$ cat src/rtl/pc_stack.sv
// Program counter with mode-selected next address and a hardware return-address
// stack. Stack overflow or underflow enters a FAULT state that freezes the PC
// and the stack until I_CLEAR_FAULT is seen at a clock edge.
module pc_stack #(
  parameter int P_ADDRESS_WIDTH = 16,
  parameter int P_STACK_DEPTH   = 8,
  parameter logic [P_ADDRESS_WIDTH-1:0] P_RESET_ADDRESS = '0
) (
  input  logic                                   I_CLK,
  input  logic                                   I_NRESET,
  input  logic                                   I_ENABLE,
  input  logic [2:0]                             I_MODE,
  input  logic [P_ADDRESS_WIDTH-1:0]             I_ADDRESS,
  input  logic                                   I_CLEAR_FAULT,
  output logic [P_ADDRESS_WIDTH-1:0]             O_ADDRESS,
  output logic [$clog2(P_STACK_DEPTH+1)-1:0]     O_STACK_DEPTH,
  output logic                                   O_STACK_EMPTY,
  output logic                                   O_STACK_FULL,
  output logic                                   O_OVERFLOW,
  output logic                                   O_UNDERFLOW,
  output logic                                   O_FAULT
);

  localparam int AW = P_ADDRESS_WIDTH;
  localparam int DW = $clog2(P_STACK_DEPTH + 1);
  localparam logic [AW-1:0] ADDR_ONE   = AW'(1);
  localparam logic [DW-1:0] DEPTH_ONE  = DW'(1);
  localparam logic [DW-1:0] DEPTH_FULL = DW'(P_STACK_DEPTH);

  typedef enum logic [2:0] {
    MODE_INC      = 3'd0,
    MODE_JUMP     = 3'd1,
    MODE_JUMP_INC = 3'd2,
    MODE_DISPLACE = 3'd3,
    MODE_CALL     = 3'd4,
    MODE_RETURN   = 3'd5,
    MODE_HOLD     = 3'd6,
    MODE_RESERVED = 3'd7
  } mode_t;

  typedef enum logic [0:0] {
    ST_RUN   = 1'b0,
    ST_FAULT = 1'b1
  } state_t;

  state_t            state_q, state_next;
  logic [AW-1:0]     pc_q, pc_next;
  logic [DW-1:0]     depth_q, depth_next;
  logic              overflow_q, overflow_next;
  logic              underflow_q, underflow_next;
  logic              push_en;
  logic [AW-1:0]     push_data;
  logic [AW-1:0]     top_entry;
  logic              stack_empty;
  logic              stack_full;
  logic [AW-1:0]     stack_mem [P_STACK_DEPTH];
  mode_t             mode;

  assign mode        = mode_t'(I_MODE);
  assign stack_empty = (depth_q == '0);
  assign stack_full  = (depth_q == DEPTH_FULL);

  // Select the entry just below the depth pointer as the current top of stack.
  always_comb begin
    top_entry = '0;
    for (int i = 0; i < P_STACK_DEPTH; i++) begin
      if (depth_q == DW'(i + 1)) begin
        top_entry = stack_mem[i];
      end
    end
  end

  // Next-state logic: address select, stack push/pop and RUN/FAULT transitions.
  always_comb begin
    state_next     = state_q;
    pc_next        = pc_q;
    depth_next     = depth_q;
    overflow_next  = overflow_q;
    underflow_next = underflow_q;
    push_en        = 1'b0;
    push_data      = pc_q + ADDR_ONE;

    if (state_q == ST_FAULT) begin
      // Frozen until software acknowledges; the mode is not executed on the
      // clearing edge itself.
      if (I_CLEAR_FAULT) begin
        overflow_next  = 1'b0;
        underflow_next = 1'b0;
        state_next     = ST_RUN;
      end
    end else if (I_ENABLE) begin
      case (mode)
        MODE_INC:      pc_next = pc_q + ADDR_ONE;
        MODE_JUMP:     pc_next = I_ADDRESS;
        MODE_JUMP_INC: pc_next = I_ADDRESS + ADDR_ONE;
        // Two's complement addition at full width is the signed displacement.
        MODE_DISPLACE: pc_next = pc_q + I_ADDRESS;
        MODE_CALL: begin
          if (stack_full) begin
            overflow_next = 1'b1;
            state_next    = ST_FAULT;
          end else begin
            push_en    = 1'b1;
            depth_next = depth_q + DEPTH_ONE;
            pc_next    = I_ADDRESS;
          end
        end
        MODE_RETURN: begin
          if (stack_empty) begin
            underflow_next = 1'b1;
            state_next     = ST_FAULT;
          end else begin
            pc_next    = top_entry;
            depth_next = depth_q - DEPTH_ONE;
          end
        end
        default: pc_next = pc_q;
      endcase
    end
  end

  // Control state register: PC, depth pointer, sticky flags and FSM state.
  always_ff @(posedge I_CLK or negedge I_NRESET) begin
    if (!I_NRESET) begin
      state_q     <= ST_RUN;
      pc_q        <= P_RESET_ADDRESS;
      depth_q     <= '0;
      overflow_q  <= 1'b0;
      underflow_q <= 1'b0;
    end else begin
      state_q     <= state_next;
      pc_q        <= pc_next;
      depth_q     <= depth_next;
      overflow_q  <= overflow_next;
      underflow_q <= underflow_next;
    end
  end

  // Return-address storage; contents are don't-care after reset because the
  // depth pointer alone decides which entries are valid.
  always_ff @(posedge I_CLK) begin
    for (int i = 0; i < P_STACK_DEPTH; i++) begin
      if (push_en && (depth_q == DW'(i))) begin
        stack_mem[i] <= push_data;
      end
    end
  end

  assign O_ADDRESS     = pc_q;
  assign O_STACK_DEPTH = depth_q;
  assign O_STACK_EMPTY = stack_empty;
  assign O_STACK_FULL  = stack_full;
  assign O_OVERFLOW    = overflow_q;
  assign O_UNDERFLOW   = underflow_q;
  assign O_FAULT       = (state_q == ST_FAULT);

endmodule

$ cat config.mk
export PLATFORM = asap7
export DESIGN_NAME = pc_stack
export DESIGN_NICKNAME = d
export VERILOG_FILES = /design/src/rtl/pc_stack.sv
export SDC_FILE = /design/constraint.sdc
export NUM_CORES = 1
export LEC_CHECK = 0
export ABC_AREA = 1
export BUFFER_PORTS_ARGS = -buffer_cell BUFx2_ASAP7_75t_R
export CAP_MARGIN = 20
export CORE_ASPECT_RATIO = 0.7
export CORE_UTILIZATION = 50
export CORNER = WC
export CTS_CLUSTER_DIAMETER = 15
export DETAILED_ROUTE_END_ITERATION = 10
export HOLD_SLACK_MARGIN = 5.0
export PLACE_DENSITY = 0.69
export SLEW_MARGIN = 20
export SYNTH_ARGS = -nofsm -noshare
export SYNTH_HDL_FRONTEND = slang
export SYNTH_SLANG_ARGS = --single-unit
$ cat constraint.sdc
# times in ps, capacitances in fF
create_clock -name I_CLK -period 670 [get_ports I_CLK]
set_clock_uncertainty 20 [all_clocks]
set_input_delay 33.5 -clock I_CLK [delete_from_list [all_inputs] [get_ports I_CLK]]
set_output_delay 33.5 -clock I_CLK [all_outputs]
set_load 1 [all_outputs]
# Word-level counts from Yosys, hierarchy flattened
# Memories as Yosys holds them, arrays and structs flattened.
# Index checks and enable logic that the tools add are counted.
classes:
  mux: 70
  eq_ne: 16
  n_reduce_logical: 28
  n_addsub: 5
  n_bitwise: 1
op_table:
  columns: ["op", "n"]
  rows:
  - ["$mux W16", 17]
  - ["$reduce_or A16 Y1", 7]
  - ["$pmux W16 S6", 1]
  - ["$mux W1", 41]
  - ["$add A16 B1 Y16 const B", 2]
  - ["$mux W3", 7]
  - ["$add A16 B16 Y16", 1]
  - ["$eq A4 B3 Y1 const B", 4]
  - ["$reduce_bool A2 Y1", 6]
  - ["$reduce_and A5 Y1", 2]
  - ["$eq A4 B2 Y1 const B", 2]
  - ["$logic_and A1 B1 Y1", 8]
  - ["$mux W4", 2]
  - ["$pmux W4 S2", 1]
  - ["$reduce_and A4 Y1", 2]
  - ["$eq A3 B2 Y1 const B", 2]
  - ["$eq A3 B3 Y1 const B", 2]
  - ["$ne A2 B2 Y1 const B", 3]
  - ["$reduce_bool A6 Y1", 1]
  - ["$add A4 B1 Y4 const B", 1]
  - ["$eq A4 B1 Y1 const B", 1]
  - ["$eq A4 B4 Y1 const B", 1]
  - ["$logic_not A4 Y1", 1]
  - ["$sub A4 B1 Y4 const B", 1]
  - ["other kinds (4)", 4]
word_totals:
  elab_cells: 126
  input_bits: 23
  n_memories: 1
  ramBits: 128
  ff_bits: 23
mem_list:
  columns: ["name", "depth", "width", "read_ports", "rd_clocked_by_memory_dff", "write_ports", "line_no", "rtl"]
  rows:
  - ["stack_mem", 8, 16, 8, 0, 1, "56", "logic [AW-1:0] stack_mem [P_STACK_DEPTH];"]

# Longest topological paths before layout
# Gate-level depths: netlist (run 1).
logic_depth:
  depth_word: 16
  ltp_mapped: 15
  mapped_depth_nobuf: 14

# Least setup slack after synthesis (run 1)
# No wires, ideal clock.
synth_path:
  path_kind: "flip-flop to flip-flop"
  from: "reg pc_q[1], in the netlist O_ADDRESS[1]"
  to: "mem stack_mem[1][12] (netlist name)"
  required_time_ps: 621.1
  arrival_ps: 476.1
  setup_ps: 28.9
  path_buffers: 0
  path_stages_with_launch: 11
  setup_slack_ps: 144.9
  cell_sequence: "DFFASRHQNx1 NOR2x2 NAND3x2 NOR3x1 NAND3x1 NOR2x1 AND2x2 XOR2x2 INVx1 NOR2x1 AO21x1"
synth_via:
  elab_chain_len: 8
synth_lines:
  columns: ["item", "line_no", "rtl"]
  rows:
  - ["start: declaration", "47", "logic [AW-1:0] pc_q, pc_next;"]
  - ["start signal: assignment", "132", "pc_q <= pc_next;"]
  - ["$add A16 B1 Y16 (*)", "81", "push_data = pc_q + ADDR_ONE;"]
  - ["$mux W16 (no source line) (6 in series)", null, null]
  - ["$mux W16 (no source line) (*)", null, null]
  - ["end: declaration", "56", null]
# Mark *: on every way between the ends. The rest lies on a longest branch, timed or not.

# Final worst setup path (run 1)
layout_path:
  from: "reg depth_q[1], in the netlist O_STACK_DEPTH[1]"
  to: "reg pc_q[1], in the netlist O_ADDRESS[1]"
layout_via:
  elab_chain_len: 11
  word_cells_on_any_way: 22
  classes_between: "eq/ne: 10; mux: 10; reduce/logical: 2"
layout_lines:
  columns: ["item", "line_no", "rtl"]
  rows:
  - ["start: declaration", "48", "logic [DW-1:0] depth_q, depth_next;"]
  - ["start signal: assignment", "133", "depth_q <= depth_next;"]
  - ["$eq A4 B1 Y1", "67", "if (depth_q == DW'(i + 1)) begin"]
  - ["$mux W16 (8 in series)", "67", null]
  - ["$mux W16", "109", "if (stack_empty) begin"]
  - ["$pmux W16 S6", "92", "case (mode)"]
# Several ways; a longest one is shown, not always the timed one. The select of a mux whose other input is x is not followed.
# A chain may end at the register's enable or synchronous reset.

==> results.py, run 1 <==
metrics = {
    "layout": {
        "area_growth_pct": 10.9,
        "layout.nets": 1221,
        "postLayoutCoreUtil_pct": 56.1,
        "layout-drive-gt1-share_pct": 24.3,
        "n_antenna_cell": 0,
    },
    "grt": {
        "grt_pass1_vias": 8371,
        "track_usage_pct": 10.7,
        "grt-ovfl-total": 0,
        "grt_pass1_wl_mm": 4.49,
        "grt_max_degree": 33,
    },
    "sta": {
        "finalSetupViolations": 0,
        "maxSlewHeadroom_pct": 24.9,
        "period_needed_ps": 645,
        "tightest_slew_ps": 240,
        "finalSetupTns_ps": 0,
        "fin_crit_sh_pct": 96.2,
        "hold_viol_final": 0,
        "rsz0062_at_grt": "no",
        "final_max_slew_viol_count": 0,
        "max_freq_ghz": 1.55,
    },
    "place": {
        "routabilityCongestion": 0.588,
        "io_buffers": 47,
        "dp_hpwl_mm": 2.18,
    },
    "job": {
        "maxCapViolations": 0,
    },
    "synth": {
        "synth.distinct_cells": 45,
        "async_flop_share_pct": 15.2,
        "synth_flop_cell": "DFFHQNx1",
        "synth-seq-area-share_pct": 34.6,
        "ys_warn_count": 1,
        "synthCells": 1086,
        "syn_avg_cell_area_sq_um": 0.122,
        "ys_ff_latch": 151,
        "syn-cell-area_sq_um": 133,
    },
    "hold_path": {
        "min_path_type": "in2reg",
        "hold_depth": 5,
    },
    "cts": {
        "clk_latency_ps": 128,
        "tritoncts.num_buffers": 17,
        "post_cts_resize_count": 0,
        "cts_setup_buffers": 0,
        "clock_sinks": 151,
        "clkTransAtPathRegs_ps": 27,
        "ctsHtreeMaxLevel": 4,
        "cts.path.max_buffers": 2,
        "cts_tree": "built",
        "clockRootBuffer": "BUFx4",
        "postCtsHoldBufs": 49,
    },
    "critical_path": {
        "cpMaxStageDelayCell": "DFFASRHQNx1",
        "reg2regPathDepth": 10,
        "required_ps": 743,
        "cp.depth": 10,
        "critPathLaunchType": "register",
        "path_max_fanout": 11,
        "critPathCaptureType": "register",
        "worstPathCellList": "AND2x2, AND3x1, AO21x1, INVx1, NAND2x1, INVx1, OA211x2, BUFx2, AOI22x1, BUFx2",
        "crit_arrival_ps": 718,
        "critPathKind": "reg2reg",
        "max_stage_delay_ps": 141,
        "cp_top_family": "simple AND/OR/NAND/NOR gates",
        "crit_buf_inv": 4,
    },
    "die": {
        "rows": 50,
        "start_util_pct": 50.6,
        "coreArea_sq_um": 262,
        "ioPinCount": 48,
        "dieHeight_um": 15.6,
        "fp.dieArea_sq_um": 336,
        "die_w_um": 21.5,
    },
    "routing": {
        "drt_iter0_drc": 175,
        "drt_wl_total_mm": 2.92,
        "drc": 0,
        "via_per_inst": 7.32,
        "num_vias": 9585,
        "post_drt_wl_per_cell_um": 2.23,
        "ant_nets": 0,
        "first_pass_iters": 4,
    },
    "status": {
        "status": "completed",
    },
    "power_and_ir_drop": {
        "p_leak_nw": 1710,
        "power_density_mw_per_mm2": 8110,
        "peakVddDrop_v": 0.00241,
    },
}
report_power, final:
| group | internal (W) | leakage, nW | switching, W |
|---|---|---|---|
| Sequential | 0.000345 | 479 | 0.0000627 |
| Clock | 0.000140 | 124 | 0.0000843 |
| Combinational | 0.000250 | 1110 | 0.000310 |
flip-flops by register name, indices dropped and copies added, names as in the netlist:
| name | cells |
|---|---|
| O_ADDRESS | 16 |
| stack_mem | 128 |
| O_UNDERFLOW | 1 |
| O_STACK_DEPTH | 4 |
| O_OVERFLOW | 1 |
| O_FAULT | 1 |
cell usage in the layout (no fill, tap or decap), types with 7 or more instances in the layout:
cell / synthesis / layout
AOI22x1: 14 / 14
DFFASRHQNx1: 23 / 23
OR4x1: 12 / 12
BUFx10: 0 / 19
AND4x1: 7 / 7
NAND3x1: 7 / 7
OA21x2: 14 / 14
TIEHIx1: 1 / 23
XOR2x2: 35 / 35
INVx2: 10 / 10
BUFx2: 25 / 115
OAI21x1: 45 / 45
AND3x1: 28 / 28
AO21x1: 149 / 149
AND2x2: 41 / 41
DFFHQNx1: 128 / 128
INVx1: 117 / 117
OR2x2: 17 / 17
NOR2x1: 213 / 213
NAND2x1: 53 / 53
AOI21x1: 58 / 58
OR3x1: 15 / 15
OAI22x1: 9 / 9
path summary, 6_finish.rpt:
kind,start,endpoint,slack [ps]
min reg2reg,stack_mem[1][13],stack_mem[1][13],77
max reg2reg,O_STACK_DEPTH[1],O_ADDRESS[1],25
max,O_STACK_DEPTH[1],O_ADDRESS[1],25
min,I_ADDRESS[5],O_ADDRESS[5],8
max in group asynchronous,I_NRESET,O_ADDRESS[10],546
min in group asynchronous,I_NRESET,O_ADDRESS[3],30
cell type report:
cell class	instances	area, sq um
Clock buffer	26	5.55
Clock inverter	6	0.525
Fill cell	1344	115
Inverter	129	5.86
Multi-Input combinational cell	757	76.6
Sequential cell	151	46.0
Tap cell	100	2.92
Tie cell	23	1.01
Timing Repair Buffer	118	8.82
synth_stat cells (9+ instances only):
cell / n / area [sq um]
DFFHQNx1: 128 / 37.3
OR3x1: 15 / 1.31
BUFx2: 25 / 1.82
NAND2x1: 53 / 4.64
OR2x2: 17 / 1.49
AOI21x1: 58 / 6.77
AOI22x1: 14 / 2.04
OAI22x1: 9 / 1.31
OR4x1: 12 / 1.22
OAI21x1: 45 / 5.25
OA21x2: 14 / 1.43
INVx2: 10 / 0.583
AND2x2: 41 / 3.59
AO21x1: 149 / 13.0
AND3x1: 28 / 2.45
NOR2x1: 213 / 18.6
INVx1: 117 / 5.12
BUFx3: 15 / 1.31
DFFASRHQNx1: 23 / 8.72
XOR2x2: 35 / 5.61
worst reg2reg max path: stages (launching register included):
cell         delay, ps
DFFASRHQNx1        141
AND2x2              68
AND3x1              65
AO21x1              42
INVx1               22
NAND2x1             25
INVx1               55
OA211x2             87
BUFx2               32
AOI22x1             20
BUFx2               35
layer usage:
layer,vias up,GRT usage [%],routed length (um)
M6,0,0,0
M5,0,1.76,47
M1,3740,-,-
M3,532,18.4,1240
M2,5252,29.4,1310
M7,-,0,0
M4,61,3.03,321
kinds of logic (layout without fill, tap and decap cells):
| logic type | count (synthesis) | count (layout) | share of synthesized area [%] |
|---|---|---|---|
| AO/OA/AOI/OAI | 306 | 306 | 24.3 |
| XOR/XNOR | 35 | 35 | 4.22 |
| adder cells (fa/ha/maj) | 1 | 1 | 0.154 |
| buffers and inverters | 177 | 279 | 7.69 |
| flip-flops | 151 | 151 | 34.6 |
| other | 1 | 23 | 0.0329 |
| AND/OR/NAND/NOR | 415 | 415 | 28.9 |
through the flow:
step	hold slack, ps	power, W	cells	cell area (sq um)	setup WS [ps]
finish	8.42	0.00119	1310	147	25.5
global route	5.47	0.00123	1310	147	2.00
CTS	6.67	0.00119	1310	147	34.2
detailed placement	51.1	0.000963	1229	138	69.1
global placement	51.6	0.000960	1227	137	48.9
floorplan	-14.7	0.000877	1108	134	145
Power figures use the tool's default switching activity.
==> inputs of run 2 (changes only) <==
--- a/config.mk
+++ b/config.mk
@@ -8,7 +8,6 @@
 export ABC_AREA = 1
 export BUFFER_PORTS_ARGS = -buffer_cell BUFx2_ASAP7_75t_R
 export CAP_MARGIN = 20
-export CORE_ASPECT_RATIO = 0.7
 export CORE_UTILIZATION = 50
 export CORNER = WC
 export CTS_CLUSTER_DIAMETER = 15
==> run 2 against run 1 <==
Clock power about the same. Worst hold slack worse by 3.7 ps. Maximum frequency up 2.3%. First-iteration DRC count up 29%. Global-route usage down 0.42 points. Largest power group unchanged. Design area up 0.51%. Sequential share of layout area down 0.16 points. Worst setup slack better by 14 ps. Highest routed layer unchanged. Via count down 0.64%. Largest cell class unchanged. Routed wire length down 3.1%.
==> results.py, run 2 (synthesized netlist as in run 1, its figures left out) <==
metrics = {
    "status": {
        "status": "completed",
    },
    "critical_path": {
        "cp_top_family": "simple AND/OR/NAND/NOR gates",
        "crit_arrival_ps": 704,
        "cp.depth": 10,
        "critPathCaptureType": "register",
        "max_stage_delay_ps": 129,
        "critPathKind": "reg2reg",
        "regToRegEndpoint": "O_ADDRESS[4]",
        "crit_buf_inv": 3,
        "worstPathCellList": "NOR2x1, AND3x1, INVx1, OR2x2, AND4x1, NAND2x1, AOI21x1, BUFx2, AOI21x1, BUFx2",
        "cpMaxStageDelayCell": "DFFASRHQNx1",
        "critPathLaunchType": "register",
        "reg2regPathDepth": 10,
        "r2r-start": "O_STACK_DEPTH[2]",
        "required_ps": 743,
        "path_max_fanout": 12,
        "reg2reg_slack_ps": 40,
    },
    "die": {
        "ioPinCount": 48,
        "rows": 60,
        "dieHeight_um": 18.3,
        "start_util_pct": 50.5,
        "die_w_um": 18.3,
        "coreArea_sq_um": 263,
        "fp.dieArea_sq_um": 335,
    },
    "routing": {
        "drc": 0,
        "first_pass_iters": 6,
        "via_per_inst": 7.17,
        "ant_nets": 0,
        "drt_iter0_drc": 226,
        "post_drt_wl_per_cell_um": 2.13,
        "num_vias": 9524,
        "drt_wl_total_mm": 2.83,
    },
    "sta": {
        "hold_viol_final": 0,
        "holdWs_ps": 4.74,
        "maxSlewHeadroom_pct": 25.1,
        "final_max_slew_viol_count": 0,
        "max_freq_ghz": 1.59,
        "finalSetupTns_ps": 0,
        "timing.final.ws_setup_ps": 39.8,
        "finalSetupViolations": 0,
        "period_needed_ps": 630,
        "tightest_slew_ps": 240,
        "fin_crit_sh_pct": 94.1,
        "rsz0062_at_grt": "no",
    },
    "cts": {
        "clk_latency_ps": 128,
        "clock_sinks": 151,
        "cts_tree": "built",
        "clkTransAtPathRegs_ps": 27,
        "ctsHtreeMaxLevel": 4,
        "clockRootBuffer": "BUFx4",
        "tritoncts.num_buffers": 17,
        "cts_setup_buffers": 0,
        "cts.path.max_buffers": 2,
    },
    "grt": {
        "track_usage_pct": 10.3,
        "grt-ovfl-total": 0,
        "grt_pass1_wl_mm": 4.43,
        "grt_busiest_layer": "M2",
        "grt_use_m2_pct": 25.4,
        "gr-usage-m4_pct": 2.05,
        "grt_pass1_vias": 8536,
        "m3_usage_pct": 20.7,
        "grt_max_degree": 33,
    },
    "power_and_ir_drop": {
        "peakVddDrop_v": 0.00350,
        "p_leak_nw": 1710,
        "power_density_mw_per_mm2": 8040,
    },
    "layout": {
        "area_growth_pct": 11.4,
        "max_flop_register": "stack_mem",
        "fillers": 1458,
        "n_antenna_cell": 0,
        "largest_reg_flops": 128,
        "layout.nets": 1219,
        "mostFrequentLayoutCells": "NOR2x1 (213), AO21x1 (149), DFFHQNx1 (128)",
        "layout-drive-gt1-share_pct": 24.2,
        "postLayoutCoreUtil_pct": 56.2,
        "fin_cells": 1328,
        "final_common_cell": "NOR2x1",
    },
    "hold_path": {
        "min_path_type": "in2reg",
        "min_from": "I_ADDRESS[15]",
        "min_to": "O_ADDRESS[15]",
        "hold_depth": 7,
    },
    "job": {
        "maxCapViolations": 0,
    },
    "place": {
        "routabilityCongestion": 0.578,
        "dp_hpwl_mm": 2.06,
        "pre_cts_ws_ps": 80.4,
        "io_buffers": 47,
        "place_inst": 1247,
    },
}
[run 2: stage by stage]
step,power (W),cell area [sq um]
after floorplan,0.000877,134
after global placement,0.000959,138
after detailed placement,0.000961,138
after CTS,0.00119,148
after global routing,0.00123,148
final,0.00119,148
[run 2: worst max-delay path by stage]
stage / startpoint / endpoint / slack (ps)
2_1_floorplan: O_ADDRESS[1] / stack_mem[1][12] / 145
3_3_place_gp: O_STACK_DEPTH[2] / O_ADDRESS[5] / 85
3_5_place_dp: O_STACK_DEPTH[1] / stack_mem[1][28] / 80
4_1_cts: O_STACK_DEPTH[2] / O_ADDRESS[4] / 37
5_1_grt: O_STACK_DEPTH[2] / O_ADDRESS[4] / 16
6_report: O_STACK_DEPTH[2] / O_ADDRESS[4] / 40
[run 2: final cells by class]
cell class | instances | area [sq um] | share of cell area [%]
multi-input cells | 757 | 76.6 | 51.7
tie cells | 23 | 1.01 | 0.679
repair buffers | 116 | 8.60 | 5.81
clock inverters | 11 | 1.59 | 1.07
clock buffers | 21 | 4.88 | 3.30
well taps | 120 | 3.50 | 2.36
flip-flops and latches | 151 | 46.0 | 31.1
inverters | 129 | 5.86 | 3.96
[run 2: timing repair]
item                      in CTS  in global routing
hold buffers                  48                  1
resized for setup              0                  0
hold endpoints to repair      48                  1
[run 2: worst register-to-register path, delay by kind of cell, from the launching register on]
kind | cells | stage delay (ps)
and+or+nand+nor | 5 | 254
DFF | 1 | 129
AOI/OAI and AO/OA | 2 | 35
buffers and inverters | 3 | 161
[run 2: metal layers]
| layer | vias to the layer above | wire length, um |
|---|---|---|
| M1 | 3736 | - |
| M2 | 5267 | 1170 |
| M3 | 481 | 1370 |
| M4 | 40 | 248 |
| M5 | 0 | 38 |
| M6 | 0 | 0 |
| M7 | - | 0 |
[run 2: power breakdown]
group | switching (W) | internal [W] | leakage [nW]
Clock | 0.0000930 | 0.000131 | 124
Combinational | 0.000311 | 0.000249 | 1100
Sequential | 0.0000599 | 0.000345 | 479
Total | 0.000464 | 0.000726 | 1710
==> inputs of run 3 (changes only) <==
==> constraint.sdc (replaced) <==
# times in ps, capacitances in fF
create_clock -name I_CLK -period 670 [get_ports I_CLK]
set_clock_uncertainty 20 [all_clocks]
set_input_delay 0 -clock I_CLK [delete_from_list [all_inputs] [get_ports I_CLK]]
set_output_delay 0 -clock I_CLK [all_outputs]
set_load 1 [all_outputs]
==> run 3 against run 2 <==
Utilization is 0.68 points higher. Critical endpoint is now O_ADDRESS[1]. Design area is 1.2% higher. Combinational power is 3% higher. Critical path depth stayed put. Clock power is 8% lower. Highest routed layer unchanged. Total power is 0.14% lower. Routed wire length is 1.5% higher. Worst hold slack better by 3.5 ps. Worst setup slack worse by 25 ps. Maximum frequency is 3.8% lower. Sequential power hardly changed. First-iteration DRC count is 23% lower.
==> results.py, run 3 (synthesized netlist as in run 1, its figures left out) <==
metrics = {
    "hold_path": {
        "min_path_type": "in2reg",
        "hold_depth": 6,
    },
    "sta": {
        "maxSlewHeadroom_pct": 25.9,
        "tightest_slew_ps": 237,
        "period_needed_ps": 655,
        "fin_crit_sh_pct": 97.8,
        "max_freq_ghz": 1.53,
        "hold_viol_final": 0,
        "final_max_slew_viol_count": 0,
        "timing.final.ws_setup_ps": 14.7,
        "finalSetupViolations": 0,
        "finalSetupTns_ps": 0,
        "rsz0062_at_grt": "no",
    },
    "power_and_ir_drop": {
        "p_leak_nw": 1730,
        "peakVddDrop_v": 0.00387,
        "p_int_w": 0.000734,
        "power_density_mw_per_mm2": 7940,
        "seq_power_share_pct": 34.1,
        "p_clk_share_pct": 17.3,
        "switching_power_w": 0.000454,
        "p_sw_share_pct": 38.1,
        "comb_power_share_pct": 48.6,
        "power_w": 0.00119,
    },
    "cts": {
        "cts_tree": "built",
        "clock_sinks": 151,
        "clkTransAtPathRegs_ps": 24,
        "clockRootBuffer": "BUFx4",
        "cts.path.max_buffers": 2,
        "tritoncts.num_buffers": 17,
        "ctsHtreeMaxLevel": 4,
        "clk_latency_ps": 125,
    },
    "routing": {
        "drt_iter0_drc": 173,
        "drc": 0,
        "via_per_inst": 6.98,
        "post_drt_wl_per_cell_um": 2.10,
        "first_pass_iters": 4,
        "ant_nets": 0,
        "num_vias": 9512,
        "drt_wl_total_mm": 2.87,
    },
    "layout": {
        "largest_reg_flops": 128,
        "fin_cells": 1363,
        "postLayoutCoreUtil_pct": 56.9,
        "final_common_cell": "NOR2x1",
        "area_growth_pct": 12.8,
        "max_flop_register": "stack_mem",
        "n_antenna_cell": 0,
        "mostFrequentLayoutCells": "NOR2x1 (213), BUFx2 (150), AO21x1 (149)",
        "layout-drive-gt1-share_pct": 26.4,
        "fillers": 1407,
        "layout.nets": 1255,
    },
    "die": {
        "coreArea_sq_um": 263,
        "rows": 60,
        "fp.dieArea_sq_um": 335,
        "dieHeight_um": 18.3,
        "die_w_um": 18.3,
        "ioPinCount": 48,
        "start_util_pct": 50.5,
    },
    "place": {
        "dp_hpwl_mm": 2.05,
        "routabilityCongestion": 0.562,
        "pre_cts_ws_ps": 70.0,
        "place_inst": 1245,
        "io_buffers": 47,
    },
    "grt": {
        "grt_pass1_vias": 8684,
        "grt_max_degree": 33,
        "track_usage_pct": 10.4,
        "grt_pass1_wl_mm": 4.50,
        "grt-ovfl-total": 0,
    },
    "critical_path": {
        "critPathLaunchType": "register",
        "path_max_fanout": 11,
        "required_ps": 742,
        "critPathKind": "reg2reg",
        "reg2regPathDepth": 10,
        "crit_arrival_ps": 727,
        "critPathCaptureType": "register",
    },
    "status": {
        "status": "completed",
    },
    "job": {
        "maxCapViolations": 0,
    },
}
run 3: changes by cell type in the layout (fill, tap and decap cells not counted), sizes merged:
cell and change:
BUF +43, CKINVDC -2, INV -6
run 3: through the flow:
stage / instance area (sq um) / hold slack [ps]
2_1_floorplan: 134 / -48.2
3_3_place_gp: 138 / 18.2
3_5_place_dp: 138 / 19.4
4_1_cts: 150 / 5.10
5_1_grt: 150 / 6.86
6_report: 150 / 8.20
run 3: final cells by class:
| type | count | area (sq um) | share of cell area [%] |
|---|---|---|---|
| multi-input cells | 757 | 76.6 | 51.1 |
| flip-flops and latches | 151 | 46.0 | 30.7 |
| repair buffers | 152 | 11.3 | 7.56 |
| inverters | 129 | 5.88 | 3.92 |
| clock buffers | 28 | 5.28 | 3.52 |
| well taps | 120 | 3.50 | 2.34 |
| tie cells | 23 | 1.01 | 0.671 |
| clock inverters | 3 | 0.248 | 0.165 |
run 3: power groups by stage:
| stage | clock [W] | sequential, W | combinational (W) |
|---|---|---|---|
| 2_1_floorplan | 0 | 0.000404 | 0.000473 |
| 3_3_place_gp | 0 | 0.000412 | 0.000549 |
| 3_5_place_dp | 0 | 0.000412 | 0.000550 |
| 4_1_cts | 0.000208 | 0.000405 | 0.000578 |
| 5_1_grt | 0.000214 | 0.000410 | 0.000608 |
| 6_report | 0.000206 | 0.000405 | 0.000578 |
run 3: worst max-delay path, stage by stage (launching register included):
cell and delay [ps]:
DFFASRHQNx1 126, AND2x2 54, AND2x4 39, AOI21x1 18
OA21x2 35, NAND2x1 62, INVx1 88, OA211x2 90
BUFx2 33, AOI22x1 21, BUFx2 35
run 3: path summary, 6_finish.rpt:
check                                  from          endpoint  slack [ps]
min                            I_ADDRESS[9]      O_ADDRESS[9]           8
max in group asynchronous          I_NRESET     O_ADDRESS[12]         555
min reg2reg                stack_mem[1][14]  stack_mem[1][14]          77
max                        O_STACK_DEPTH[2]      O_ADDRESS[1]          15
max reg2reg                O_STACK_DEPTH[2]      O_ADDRESS[1]          15
min in group asynchronous          I_NRESET           O_FAULT          24
run 3: per-layer routing:
layer / wire length (um) / part of all wire (%) / track usage (%) / up-vias
M3: 1370 / 48 / 20.9 / 499
M7: 0 / 0 / 0 / -
M2: 1170 / 41 / 25.7 / 5156
M6: 0 / 0 / 0 / 0
M1: - / - / - / 3807
M5: 55 / 1.9 / 1.86 / 0
M4: 269 / 9.4 / 2.39 / 50
run 3: timing repair:
action | in CTS | in global routing
setup buffers | 0 | 0
hold endpoints to repair | 55 | 0
gates resized for setup | 0 | 1
hold buffers | 87 | 0
endpoints found under the setup margin | 0 | 1
